`src/rtl/disp_scan_ctrl.sv`:
```
// Eight-digit seven-segment scan controller: latches a value, converts it to hex or
// decimal digits (double-dabble, one shift per clock) and time-multiplexes the digits.
module disp_scan_ctrl #(
    parameter int unsigned SCAN_DIV = 150000,
    parameter bit          LZ_BLANK = 1'b1
) (
    input  logic        clk,
    input  logic        rst,
    input  logic        load,
    input  logic        mod,
    input  logic [31:0] data,
    input  logic [7:0]  point_mask,
    input  logic        blank,
    output logic        busy,
    output logic [3:0]  dig,
    output logic [2:0]  pos,
    output logic        point,
    output logic        off
);

    localparam logic [1:0] S_IDLE   = 2'd0;
    localparam logic [1:0] S_CONV   = 2'd1;
    localparam logic [1:0] S_COMMIT = 2'd2;

    localparam int unsigned          SW        = $clog2(SCAN_DIV);
    localparam logic [SW-1:0]        SCAN_LAST = SW'(SCAN_DIV - 1);

    logic [1:0]    state_q,  state_d;
    logic [4:0]    iter_q,   iter_d;
    logic [39:0]   bcd_q,    bcd_d;
    logic [31:0]   bin_q,    bin_d;
    logic          hex_q,    hex_d;
    logic [31:0]   data_q,   data_d;
    logic [7:0]    pcap_q,   pcap_d;
    logic [31:0]   disp_q,   disp_d;
    logic [7:0]    pmask_q,  pmask_d;
    logic [SW-1:0] scan_q,   scan_d;
    logic [2:0]    pos_q,    pos_d;

    logic [39:0]   bcd_adj;
    logic [39:0]   bcd_shift;
    logic [31:0]   bin_shift;
    logic          dd_overflow_unused;

    function automatic logic [39:0] dd_adjust(input logic [39:0] b);
        logic [39:0] r;
        r = b;
        for (int unsigned n = 0; n < 10; n++) begin
            if (b[4*n +: 4] >= 4'd5) begin
                r[4*n +: 4] = b[4*n +: 4] + 4'd3;
            end
        end
        return r;
    endfunction

    // One double-dabble step: correct nibbles, then shift {bcd, bin} left by one.
    always_comb begin
        bcd_adj = dd_adjust(bcd_q);
        {dd_overflow_unused, bcd_shift, bin_shift} = {bcd_adj, bin_q, 1'b0};
    end

    always_comb begin
        state_d = state_q;
        iter_d  = iter_q;
        bcd_d   = bcd_q;
        bin_d   = bin_q;
        hex_d   = hex_q;
        data_d  = data_q;
        pcap_d  = pcap_q;
        disp_d  = disp_q;
        pmask_d = pmask_q;

        case (state_q)
            S_IDLE: begin
                if (load) begin
                    hex_d  = mod;
                    data_d = data;
                    pcap_d = point_mask;
                    if (mod) begin
                        state_d = S_COMMIT;
                    end else begin
                        state_d = S_CONV;
                        iter_d  = '0;
                        bcd_d   = '0;
                        bin_d   = data;
                    end
                end
            end
            S_CONV: begin
                bcd_d  = bcd_shift;
                bin_d  = bin_shift;
                iter_d = iter_q + 5'd1;
                if (iter_q == 5'd31) begin
                    state_d = S_COMMIT;
                end
            end
            S_COMMIT: begin
                // BCD digits 8 and 9 are dropped: decimal display is value mod 10^8.
                disp_d  = hex_q ? data_q : bcd_q[31:0];
                pmask_d = pcap_q;
                state_d = S_IDLE;
            end
            default: begin
                state_d = S_IDLE;
            end
        endcase
    end

    always_comb begin
        scan_d = scan_q + SW'(1);
        pos_d  = pos_q;
        if (scan_q == SCAN_LAST) begin
            scan_d = '0;
            pos_d  = pos_q + 3'd1;
        end
    end

    always_ff @(posedge clk) begin
        if (rst) begin
            state_q <= S_IDLE;
            iter_q  <= '0;
            bcd_q   <= '0;
            bin_q   <= '0;
            hex_q   <= 1'b0;
            data_q  <= '0;
            pcap_q  <= '0;
            disp_q  <= '0;
            pmask_q <= '0;
            scan_q  <= '0;
            pos_q   <= '0;
        end else begin
            state_q <= state_d;
            iter_q  <= iter_d;
            bcd_q   <= bcd_d;
            bin_q   <= bin_d;
            hex_q   <= hex_d;
            data_q  <= data_d;
            pcap_q  <= pcap_d;
            disp_q  <= disp_d;
            pmask_q <= pmask_d;
            scan_q  <= scan_d;
            pos_q   <= pos_d;
        end
    end

    logic [3:0] digit [8];
    logic [7:0] upper_zero;

    // upper_zero[i]: digit i and every digit above it are zero.
    always_comb begin
        for (int unsigned i = 0; i < 8; i++) begin
            digit[i] = disp_q[4*i +: 4];
        end
        upper_zero[7] = (digit[7] == 4'd0);
        for (int unsigned i = 0; i < 7; i++) begin
            upper_zero[6-i] = upper_zero[7-i] & (digit[6-i] == 4'd0);
        end
    end

    assign busy  = (state_q != S_IDLE);
    assign pos   = pos_q;
    assign dig   = digit[pos_q];
    assign point = pmask_q[pos_q];
    assign off   = blank | (LZ_BLANK & (pos_q != 3'd0) & upper_zero[pos_q]);

endmodule

```
`config.mk`:
```
export PLATFORM = ihp-sg13g2
export DESIGN_NAME = disp_scan_ctrl
export DESIGN_NICKNAME = d
export VERILOG_FILES = /design/src/rtl/disp_scan_ctrl.sv
export SDC_FILE = /design/constraint.sdc
export NUM_CORES = 1
export LEC_CHECK = 0
export BUFFER_PORTS_ARGS = -buffer_cell sg13g2_buf_1
export CAP_MARGIN = 30
export CORE_MARGIN = 18
export CORE_UTILIZATION = 55
export DETAILED_ROUTE_END_ITERATION = 10
export GPL_ROUTABILITY_DRIVEN = 0
export PLACE_DENSITY = 0.79
export SYNTH_ARGS = -nofsm -noshare
export SYNTH_HDL_FRONTEND = slang
export SYNTH_SLANG_ARGS = --single-unit
```
`constraint.sdc`:
```
create_clock -name clk -period 3.3 [get_ports clk]
set_clock_uncertainty 0.15 [all_clocks]
set_input_delay 0.66 -clock clk [delete_from_list [all_inputs] [get_ports clk]]
set_output_delay 0.66 -clock clk [all_outputs]
set_load 0.01 [all_outputs]
```
==> flow_summary.toml, run 1 <==
[timing]
report.final.setup_viol = 0
fanout_violations = 1
maxSlewViolCount = 0
tmin_final_ns = 2.48
finalCritPeriodShare_pct = 75.0
setup-tns-final_ns = 0
hold_violations = 0
worst-slew-pin-transition_ns = 0.445
max_clock_freq_ghz = 0.404
rsz0062_at_grt = "no"
final.setup.worst_slack_ns = 0.825
slew_headroom_pct = 82.2

[hold_path]
timing.hold.worst.class = "flop to flop"

[yosys]
mappedNetlistArea_sq_mm = 0.0164
netlist.top_cell.by_area = "sg13g2_dfrbpq_1"
distinct_cell_type_count_after_synthesis = 34
yosysTopAreaCellShare_pct = 51.7
yosysSeqAreaShare_pct = 51.7
synth.avg_cell_area_sq_um = 16.7
synth-main-ff-cell = "sg13g2_dfrbpq_1"
count_of_mapped_cells_out_of_synthesis = 983
postSynthRegisterBits = 173
synthTopCellsByArea = "sg13g2_dfrbpq_1 52%, sg13g2_nor2_1 8.4%, sg13g2_mux2_1 7.6%, sg13g2_nand2_1 5.9%, sg13g2_nor3_1 4.2%"
yosysWarnings = 1

[setup_path]
critical_path.top_delay_family = "buffers and inverters"
critPathCaptureType = "output port"
slowest_delay_ns = 0.29
critPathSlowestCell = "sg13g2_dfrbpq_1"
worstPathBufferInverterCount = 3
critPathLaunchType = "flop"
cp_cell_sequence = "buf_1, buf_1, a21oi_1, nor2_1, o21ai_1, o21ai_1, buf_1"
critical_path.most_common_cell = "sg13g2_buf_1"
required_ns = 2.49
worst-endpoint-arrival_ns = 1.67
path_max_fanout = 7
worst-setup-path-type = "flop to output port"

[final_layout]
flow.area_growth_from_synthesis_pct = 18.0
filler_cell_count = 1412
nets_finish = 1286
layout.cells.most_common_list = "190 x sg13g2_nor2_1, 173 x sg13g2_dfrbpq_1, 173 x sg13g2_tiehi"
final_design_area_no_fill_sq_mm = 0.0193
final_layout_size_suffix_gt1_share_pct = 5.27
total_area_of_multi_input_combinational_cells_sq_mm = 0.00698
commonest_non_fill_non_tap_cell_in_the_layout = "sg13g2_nor2_1"
n_antenna_cell = 0
stdcell_count = 1252
seqCellArea_sq_mm = 0.00848

[clock_tree]
postCtsSetupBuffers = 0
tritoncts_clock_tree = "built"
clk_pin_slew_worst_paths_ns = 0.03
cts-hold-fix-buffers = 0
post_cts_resized = 0
root_buffer = "sg13g2_buf_8"
worstSkewPairLatency_ns = 0.37
cts_inserted_buffers = 49
clock_sink_count = 173
number_of_h_tree_levels = 5
cts-root-to-sink-buffers = 3

[run]
max_cap_viol_count = 0

[routing]
routed_wl_mm = 27.3
detail_routed_via_count_per_cell = 5.63
route.detailed.wl_per_inst_um = 21.8
drt_iter0_markers = 461
num_vias = 7054
antenna_left = 0
first_pass_iters = 5
remaining_drc_errors = 0

[power_and_ir_drop]
p_leak_nw = 730
peakVddDrop_mv = 2.44
power_density_mw_per_mm2 = 281

[global_routing]
grt_start_max_net_pins = 17
grt_pass1_vias = 7367
grt_usage_pct = 8.67
grt_first_pass_wirelength_mm = 44.8
initial_antenna_violation_count = 0
globalRoute.totalOverflow = 0

[status]
run_status = "complete, but fails checks"
violations_in_the_final_reports = "fanout limit"

[placement]
dpl.hpwl_mm = 20.4
placed_cell_area_sq_mm = 0.0178
dp_cells = 1190
portBuffers = 54
dpl_worst_slack_ns = 1.22

[die]
horizontal_die_dimension_um = 209
initial_utilization_pct = 55.9
core_area_sq_mm = 0.0293
fp.dieH_um = 209
die_area_sq_mm = 0.0435
n_tap_cell = 0
pin_count = 55
row_count = 45
## worst min-delay path, cell delays in order (launching register included)
cell,delay [ns]
sg13g2_dfrbpq_1,0.18
sg13g2_nand2_1,0.04
sg13g2_a21oi_1,0.05
## state kept, by name, summed over array words and instances (netlist names)
signal / count
pcap_q: 8
pmask_q: 8
disp_q: 32
hex_q: 1
scan_q: 18
data_q: 32
bin_q: 32
pos: 3
state_q: 2
bcd_q: 32
iter_q: 5
## report_power, final
part	internal [mW]	switching, mW
clock network	1.45	0.681
logic	0.119	0.183
registers	2.96	0.0420
## area by class of cell
type,instances,area share (%)
inverter,7,0.197
multi-input combinational,699,36.1
clock inverter,13,0.366
tie,173,6.50
timing repair buffer,138,5.20
clock buffer,49,7.78
sequential,173,43.8
## synth_stat cells (3+ instances only)
master / instances
sg13g2_buf_1: 76
sg13g2_nand4_1: 6
sg13g2_nand2_1: 134
sg13g2_nor2b_1: 3
sg13g2_mux4_1: 10
sg13g2_buf_4: 6
sg13g2_xnor2_1: 18
sg13g2_dfrbpq_1: 173
sg13g2_nor2_1: 190
sg13g2_a22oi_1: 27
sg13g2_xor2_1: 10
sg13g2_nor4_1: 7
sg13g2_mux2_1: 69
sg13g2_buf_2: 19
sg13g2_nor3_1: 75
sg13g2_nor2_2: 10
sg13g2_nand3_1: 12
sg13g2_a21oi_1: 73
sg13g2_nand3b_1: 3
sg13g2_o21ai_1: 37
sg13g2_inv_1: 7
## per-layer routing
layer	routed length [um]	share of wire [%]	vias to the layer above	GRT usage (%)
Metal5	1	0.0037	-	0
Metal4	660	2.4	2	0
Metal3	12100	44	137	13.7
Metal2	14500	53	3110	21.8
Metal1	-	-	3805	-
## through the flow
stage               hold slack, ns  util (%)  total power, mW
floorplan                    0.123         -             3.24
global placement             0.134      60.6             3.31
detailed placement           0.142      60.6             3.32
CTS                          0.150      65.9             5.45
global route                 0.156      65.9             5.60
finish                       0.147      65.9             5.43
## cell families after synthesis
kind of cell / synth area share (%)
multiplexers: 9.97
buffers and inverters: 5.61
XOR/XNOR: 2.48
other: 0.0443
AND/OR/NAND/NOR: 22.2
flip-flops: 51.7
AO/OA/AOI/OAI: 7.96
## path summary, 6_finish.rpt
check	slack (ns)	cells past startpoint	to	start
worst max-delay path	0.82	7	off	pos[0]
worst min-delay path	0.15	2	pmask_q[4]	pcap_q[4]
worst max register to register	1.36	7	scan_q[1]	scan_q[0]
worst min register to register	0.15	2	pmask_q[4]	pcap_q[4]
No activity file was read; power rests on OpenSTA's default activity.
==> inputs of run 2 (changes only) <==
clock period = 2.5 ns   (was 3.3 ns; I/O delays follow)
==> run 2 against run 1 <==
Against the previous run: the flow still finishes with violations (fanout limit); global-route usage increased by 0.32 points; clock power up 32%; via count up 0.61%; worst hold slack better by 0.00093 ns; critical path depth is 3 lower.
==> flow_summary.toml, run 2 (same netlist as run 1, synthesis figures left out) <==
[routing]
routed_wl_mm = 28.4
first_pass_iters = 4
drt_iter0_markers = 447
remaining_drc_errors = 0
num_vias = 7097
antenna_left = 0
detail_routed_via_count_per_cell = 5.61
route.detailed.wl_per_inst_um = 22.5

[die]
die_area_sq_mm = 0.0435
initial_utilization_pct = 55.9
row_count = 45
pin_count = 55
n_tap_cell = 0
horizontal_die_dimension_um = 209
fp.dieH_um = 209
core_area_sq_mm = 0.0293

[setup_path]
cp_cell_sequence = "buf_1, mux4_1, mux2_1, buf_1"
worstPathBufferInverterCount = 2
critPathLaunchType = "flop"
worst-setup-path-type = "flop to output port"
worst-endpoint-arrival_ns = 1.53
slowest_delay_ns = 0.35
critPathSlowestCell = "sg13g2_buf_1"
critical_path.most_common_cell = "sg13g2_buf_1"
path_max_fanout = 8
required_ns = 1.85
critPathCaptureType = "output port"
critical_path.top_delay_family = "buffers and inverters"

[global_routing]
grt_first_pass_wirelength_mm = 45.9
grt_start_max_net_pins = 17
globalRoute.totalOverflow = 0
grt_pass1_vias = 7487
initial_antenna_violation_count = 0
grt_usage_pct = 8.99

[final_layout]
flow.area_growth_from_synthesis_pct = 18.8
nets_finish = 1300
seqCellArea_sq_mm = 0.00848
final_layout_size_suffix_gt1_share_pct = 5.37
commonest_non_fill_non_tap_cell_in_the_layout = "sg13g2_nor2_1"
filler_cell_count = 1436
final_design_area_no_fill_sq_mm = 0.0195
layout.cells.most_common_list = "190 x sg13g2_nor2_1, 173 x sg13g2_dfrbpq_1, 173 x sg13g2_tiehi"
total_area_of_multi_input_combinational_cells_sq_mm = 0.00698
n_antenna_cell = 0

[clock_tree]
postCtsSetupBuffers = 0
cts-root-to-sink-buffers = 3
cts-hold-fix-buffers = 0
clock_sink_count = 173
post_cts_resized = 0
tritoncts_clock_tree = "built"
number_of_h_tree_levels = 5
clk_pin_slew_worst_paths_ns = 0.03
cts_inserted_buffers = 49
worstSkewPairLatency_ns = 0.37
root_buffer = "sg13g2_buf_8"

[timing]
worst-slew-pin-transition_ns = 0.415
rsz0062_at_grt = "no"
max_clock_freq_ghz = 0.458
report.final.setup_viol = 0
slew_headroom_pct = 83.4
maxSlewViolCount = 0
fanout_violations = 1
setup-tns-final_ns = 0
finalCritPeriodShare_pct = 87.4
hold_violations = 0
tmin_final_ns = 2.18

[run]
max_cap_viol_count = 0

[placement]
dpl.hpwl_mm = 21.8
placed_cell_area_sq_mm = 0.0179
portBuffers = 54

[power_and_ir_drop]
cell_internal_pwr_mw = 5.98
p_leak_nw = 719
peakVddDrop_mv = 6.99
p_comb_share_pct = 5.7
power.net_switching_mw = 1.21
pwr-share-seq_pct = 55.1
power_density_mw_per_mm2 = 370
switching_share_pct = 16.8
power_frac_clock_pct = 39.2

[status]
violations_in_the_final_reports = "fanout limit"
run_status = "complete, but fails checks"

[hold_path]
timing.hold.worst.class = "flop to flop"
==> run 2: cell count changes in the layout (fill, tap and decap cells not counted), sizes merged <==
cell / previous run / this run
buf: 187 / 201
==> run 2: layer usage <==
| metal | vias up | global-route usage (%) | routed length (um) |
|---|---|---|---|
| Metal2 | 3131 | 22.4 | 15400 |
| Metal1 | 3835 | - | - |
| Metal5 | - | 0 | 4 |
| Metal4 | 4 | 0.215 | 574 |
| Metal3 | 127 | 14.3 | 12500 |
==> run 2: final timing paths <==
path / from / to / slack, ns / cells past startpoint
worst max-delay path: pos[0] / dig[3] / 0.32 / 4
worst min-delay path: pcap_q[5] / pmask_q[5] / 0.15 / 2
worst max register to register: scan_q[6] / scan_q[6] / 0.81 / 6
worst min register to register: pcap_q[5] / pmask_q[5] / 0.15 / 2
==> run 2: power by group through the flow <==
stage	combinational (mW)	sequential [mW]	clock, mW
after floorplan	0.307	3.97	0
after global placement	0.392	3.99	0
after detailed placement	0.402	4.00	0
after CTS	0.406	3.96	2.84
after global routing	0.461	3.97	2.96
final	0.412	3.96	2.82
==> run 2: cell type report <==
class                   count  share of cell area (%)
flip-flops and latches    173                    43.6
multi-input cells         699                    35.9
clock buffers              49                    7.73
tie cells                 173                    6.45
repair buffers            152                    5.81
clock inverters            13                   0.364
inverters                   7                   0.196
==> run 2: tightest hold or removal path: stages (launching register included) <==
cell             delay, ns
sg13g2_dfrbpq_1       0.18
sg13g2_nand2_1        0.04
sg13g2_a21oi_1        0.05
==> run 2: per-stage QoR <==
| stage | total power [mW] | hold slack [ns] | utilization (%) | instances | worst slack (ns) |
|---|---|---|---|---|---|
| after floorplan | 4.27 | 0.123 | - | 1155 | 0.930 |
| after global placement | 4.38 | 0.141 | 61.0 | 1204 | 0.764 |
| after detailed placement | 4.40 | 0.143 | 61.0 | 1204 | 0.707 |
| after CTS | 7.21 | 0.123 | 66.4 | 1266 | 0.288 |
| after global routing | 7.40 | 0.120 | 66.4 | 1266 | 0.215 |
| final | 7.19 | 0.148 | 66.4 | 1266 | 0.316 |
==> inputs of run 3 (changes only) <==
CTS_BUF_LIST = sg13g2_buf_4 sg13g2_buf_8   (was not set)
==> run 3 against run 2 <==
Against the previous run: the run still ends with fanout limit unresolved; critical endpoint unchanged; final area is 1.8% lower; maximum frequency grew 3.2%; total power shrank 7.6%; utilization fell by 1.2 points; final cell count stayed put; die area unchanged; critical path depth unchanged; non-clock buffer count unchanged; register-to-register slack barely moved; clock power shrank 20%.
==> flow_summary.toml, run 3 (same netlist as run 1, synthesis figures left out) <==
[routing]
detail_routed_via_count_per_cell = 5.58
num_vias = 7065
route.detailed.wl_per_inst_um = 22.2
first_pass_iters = 5
remaining_drc_errors = 0
antenna_left = 0
routed_wl_mm = 28.1
drt_iter0_markers = 382

[hold_path]
timing.hold.worst.class = "flop to flop"
timing.hold.worst_path_depth = 2

[clock_tree]
number_of_h_tree_levels = 5
cts-root-to-sink-buffers = 3
clock_sink_count = 173
root_buffer = "sg13g2_buf_8"
cts_inserted_buffers = 49
cts-hold-fix-buffers = 0
worstSkewPairLatency_ns = 0.31
clk_pin_slew_worst_paths_ns = 0.03
tritoncts_clock_tree = "built"
post_cts_resized = 0
postCtsSetupBuffers = 0

[global_routing]
grt_start_max_net_pins = 17
globalRoute.totalOverflow = 0
grt_pass1_vias = 7487
initial_antenna_violation_count = 0
grt_usage_pct = 8.90
grt_first_pass_wirelength_mm = 45.6

[die]
row_count = 45
fp.dieH_um = 209
core_area_sq_mm = 0.0293
initial_utilization_pct = 55.9
n_tap_cell = 0
die_area_sq_mm = 0.0435
pin_count = 55
horizontal_die_dimension_um = 209

[final_layout]
layout.cells.most_common_list = "190 x sg13g2_nor2_1, 173 x sg13g2_dfrbpq_1, 173 x sg13g2_tiehi"
nets_finish = 1300
flow.area_growth_from_synthesis_pct = 16.6
commonest_non_fill_non_tap_cell_in_the_layout = "sg13g2_nor2_1"
n_antenna_cell = 0
final_layout_size_suffix_gt1_share_pct = 5.37
stdcell_count = 1266

[setup_path]
reg2reg_setup_slack_ns = 0.81
required_ns = 1.85
r2r-start = "scan_q[6]"
critPathCaptureType = "output port"
worstRegToRegCells = 6
path_max_fanout = 8
timing.critical_path.from = "pos[0]"
worst-endpoint-arrival_ns = 1.47
worst_r2r_dst = "scan_q[6]"
worst-setup-path-type = "flop to output port"
cp-endpoint = "dig[3]"
critPathLaunchType = "flop"

[power_and_ir_drop]
post-layout-total-power_mw = 6.64
power_density_mw_per_mm2 = 348
p_comb_share_pct = 6.2
p_leak_nw = 727
pwr-share-seq_pct = 59.6
switching_share_pct = 16.9
power.net_switching_mw = 1.12
power_frac_clock_pct = 34.2
cell_internal_pwr_mw = 5.52
peakVddDrop_mv = 5.11

[timing]
setup-tns-final_ns = 0
worst-slew-pin-transition_ns = 0.425
fanout_violations = 1
report.final.setup_viol = 0
maxSlewViolCount = 0
hold_violations = 0
max_clock_freq_ghz = 0.473
finalCritPeriodShare_pct = 84.6
slew_headroom_pct = 83.1
tmin_final_ns = 2.12
rsz0062_at_grt = "no"

[placement]
dp_cells = 1204
portBuffers = 54
dpl.hpwl_mm = 21.8

[status]
violations_in_the_final_reports = "fanout limit"
run_status = "complete, but fails checks"

[run]
max_cap_viol_count = 0
-- run 3: changes by cell type in the layout (fill, tap and decap cells not counted) --
cell	before	now
sg13g2_buf_16	16	0
sg13g2_buf_8	34	50
-- run 3: power by group through the flow --
| stage | clock (mW) | combinational, mW | sequential, mW |
|---|---|---|---|
| floorplan | 0 | 0.307 | 3.97 |
| detailed placement | 0 | 0.402 | 4.00 |
| global placement | 0 | 0.392 | 3.99 |
| global route | 2.42 | 0.460 | 3.97 |
| CTS | 2.29 | 0.404 | 3.96 |
| finish | 2.27 | 0.409 | 3.96 |
-- run 3: per-layer routing --
metal,track usage (%),routed length (um),vias to the layer above
Metal2,21.9,15100,3141
Metal5,0,0,-
Metal1,-,-,3826
Metal4,0.174,678,0
Metal3,14.3,12400,98
-- run 3: cell type report --
cell class,count,area (sq um)
clock buffer,49,1160
tie,173,1260
sequential,173,8480
timing repair buffer,152,1130
inverter,7,38.1
clock inverter,13,70.8
multi-input combinational,699,6980
fill,1472,10200
-- run 3: worst min-delay path by stage --
stage                          start    endpoint  slack, ns
after floorplan            pcap_q[1]  pmask_q[1]       0.12
after global placement    pmask_q[1]  pmask_q[1]       0.14
after detailed placement   pcap_q[4]   pcap_q[4]       0.14
after CTS                  pcap_q[1]   pcap_q[1]       0.15
after global routing       pcap_q[1]   pcap_q[1]       0.16
final                      pcap_q[5]  pmask_q[5]       0.15
-- run 3: critical path, cell delays in order (launching register included) --
cell             delay [ns]
sg13g2_dfrbpq_1        0.28
sg13g2_buf_1           0.34
sg13g2_mux4_1          0.31
sg13g2_mux2_1          0.12
sg13g2_buf_1           0.10
-- run 3: stage by stage --
stage | setup slack (ns) | instance area (sq um) | utilization (%) | hold WS [ns]
3_3_place_gp | 0.764 | 17900 | 61.0 | 0.141
6_report | 0.385 | 19100 | 65.2 | 0.146
4_1_cts | 0.362 | 19100 | 65.2 | 0.151
5_1_grt | 0.274 | 19100 | 65.2 | 0.159
3_5_place_dp | 0.707 | 17900 | 61.0 | 0.143
2_1_floorplan | 0.930 | 17600 | - | 0.123
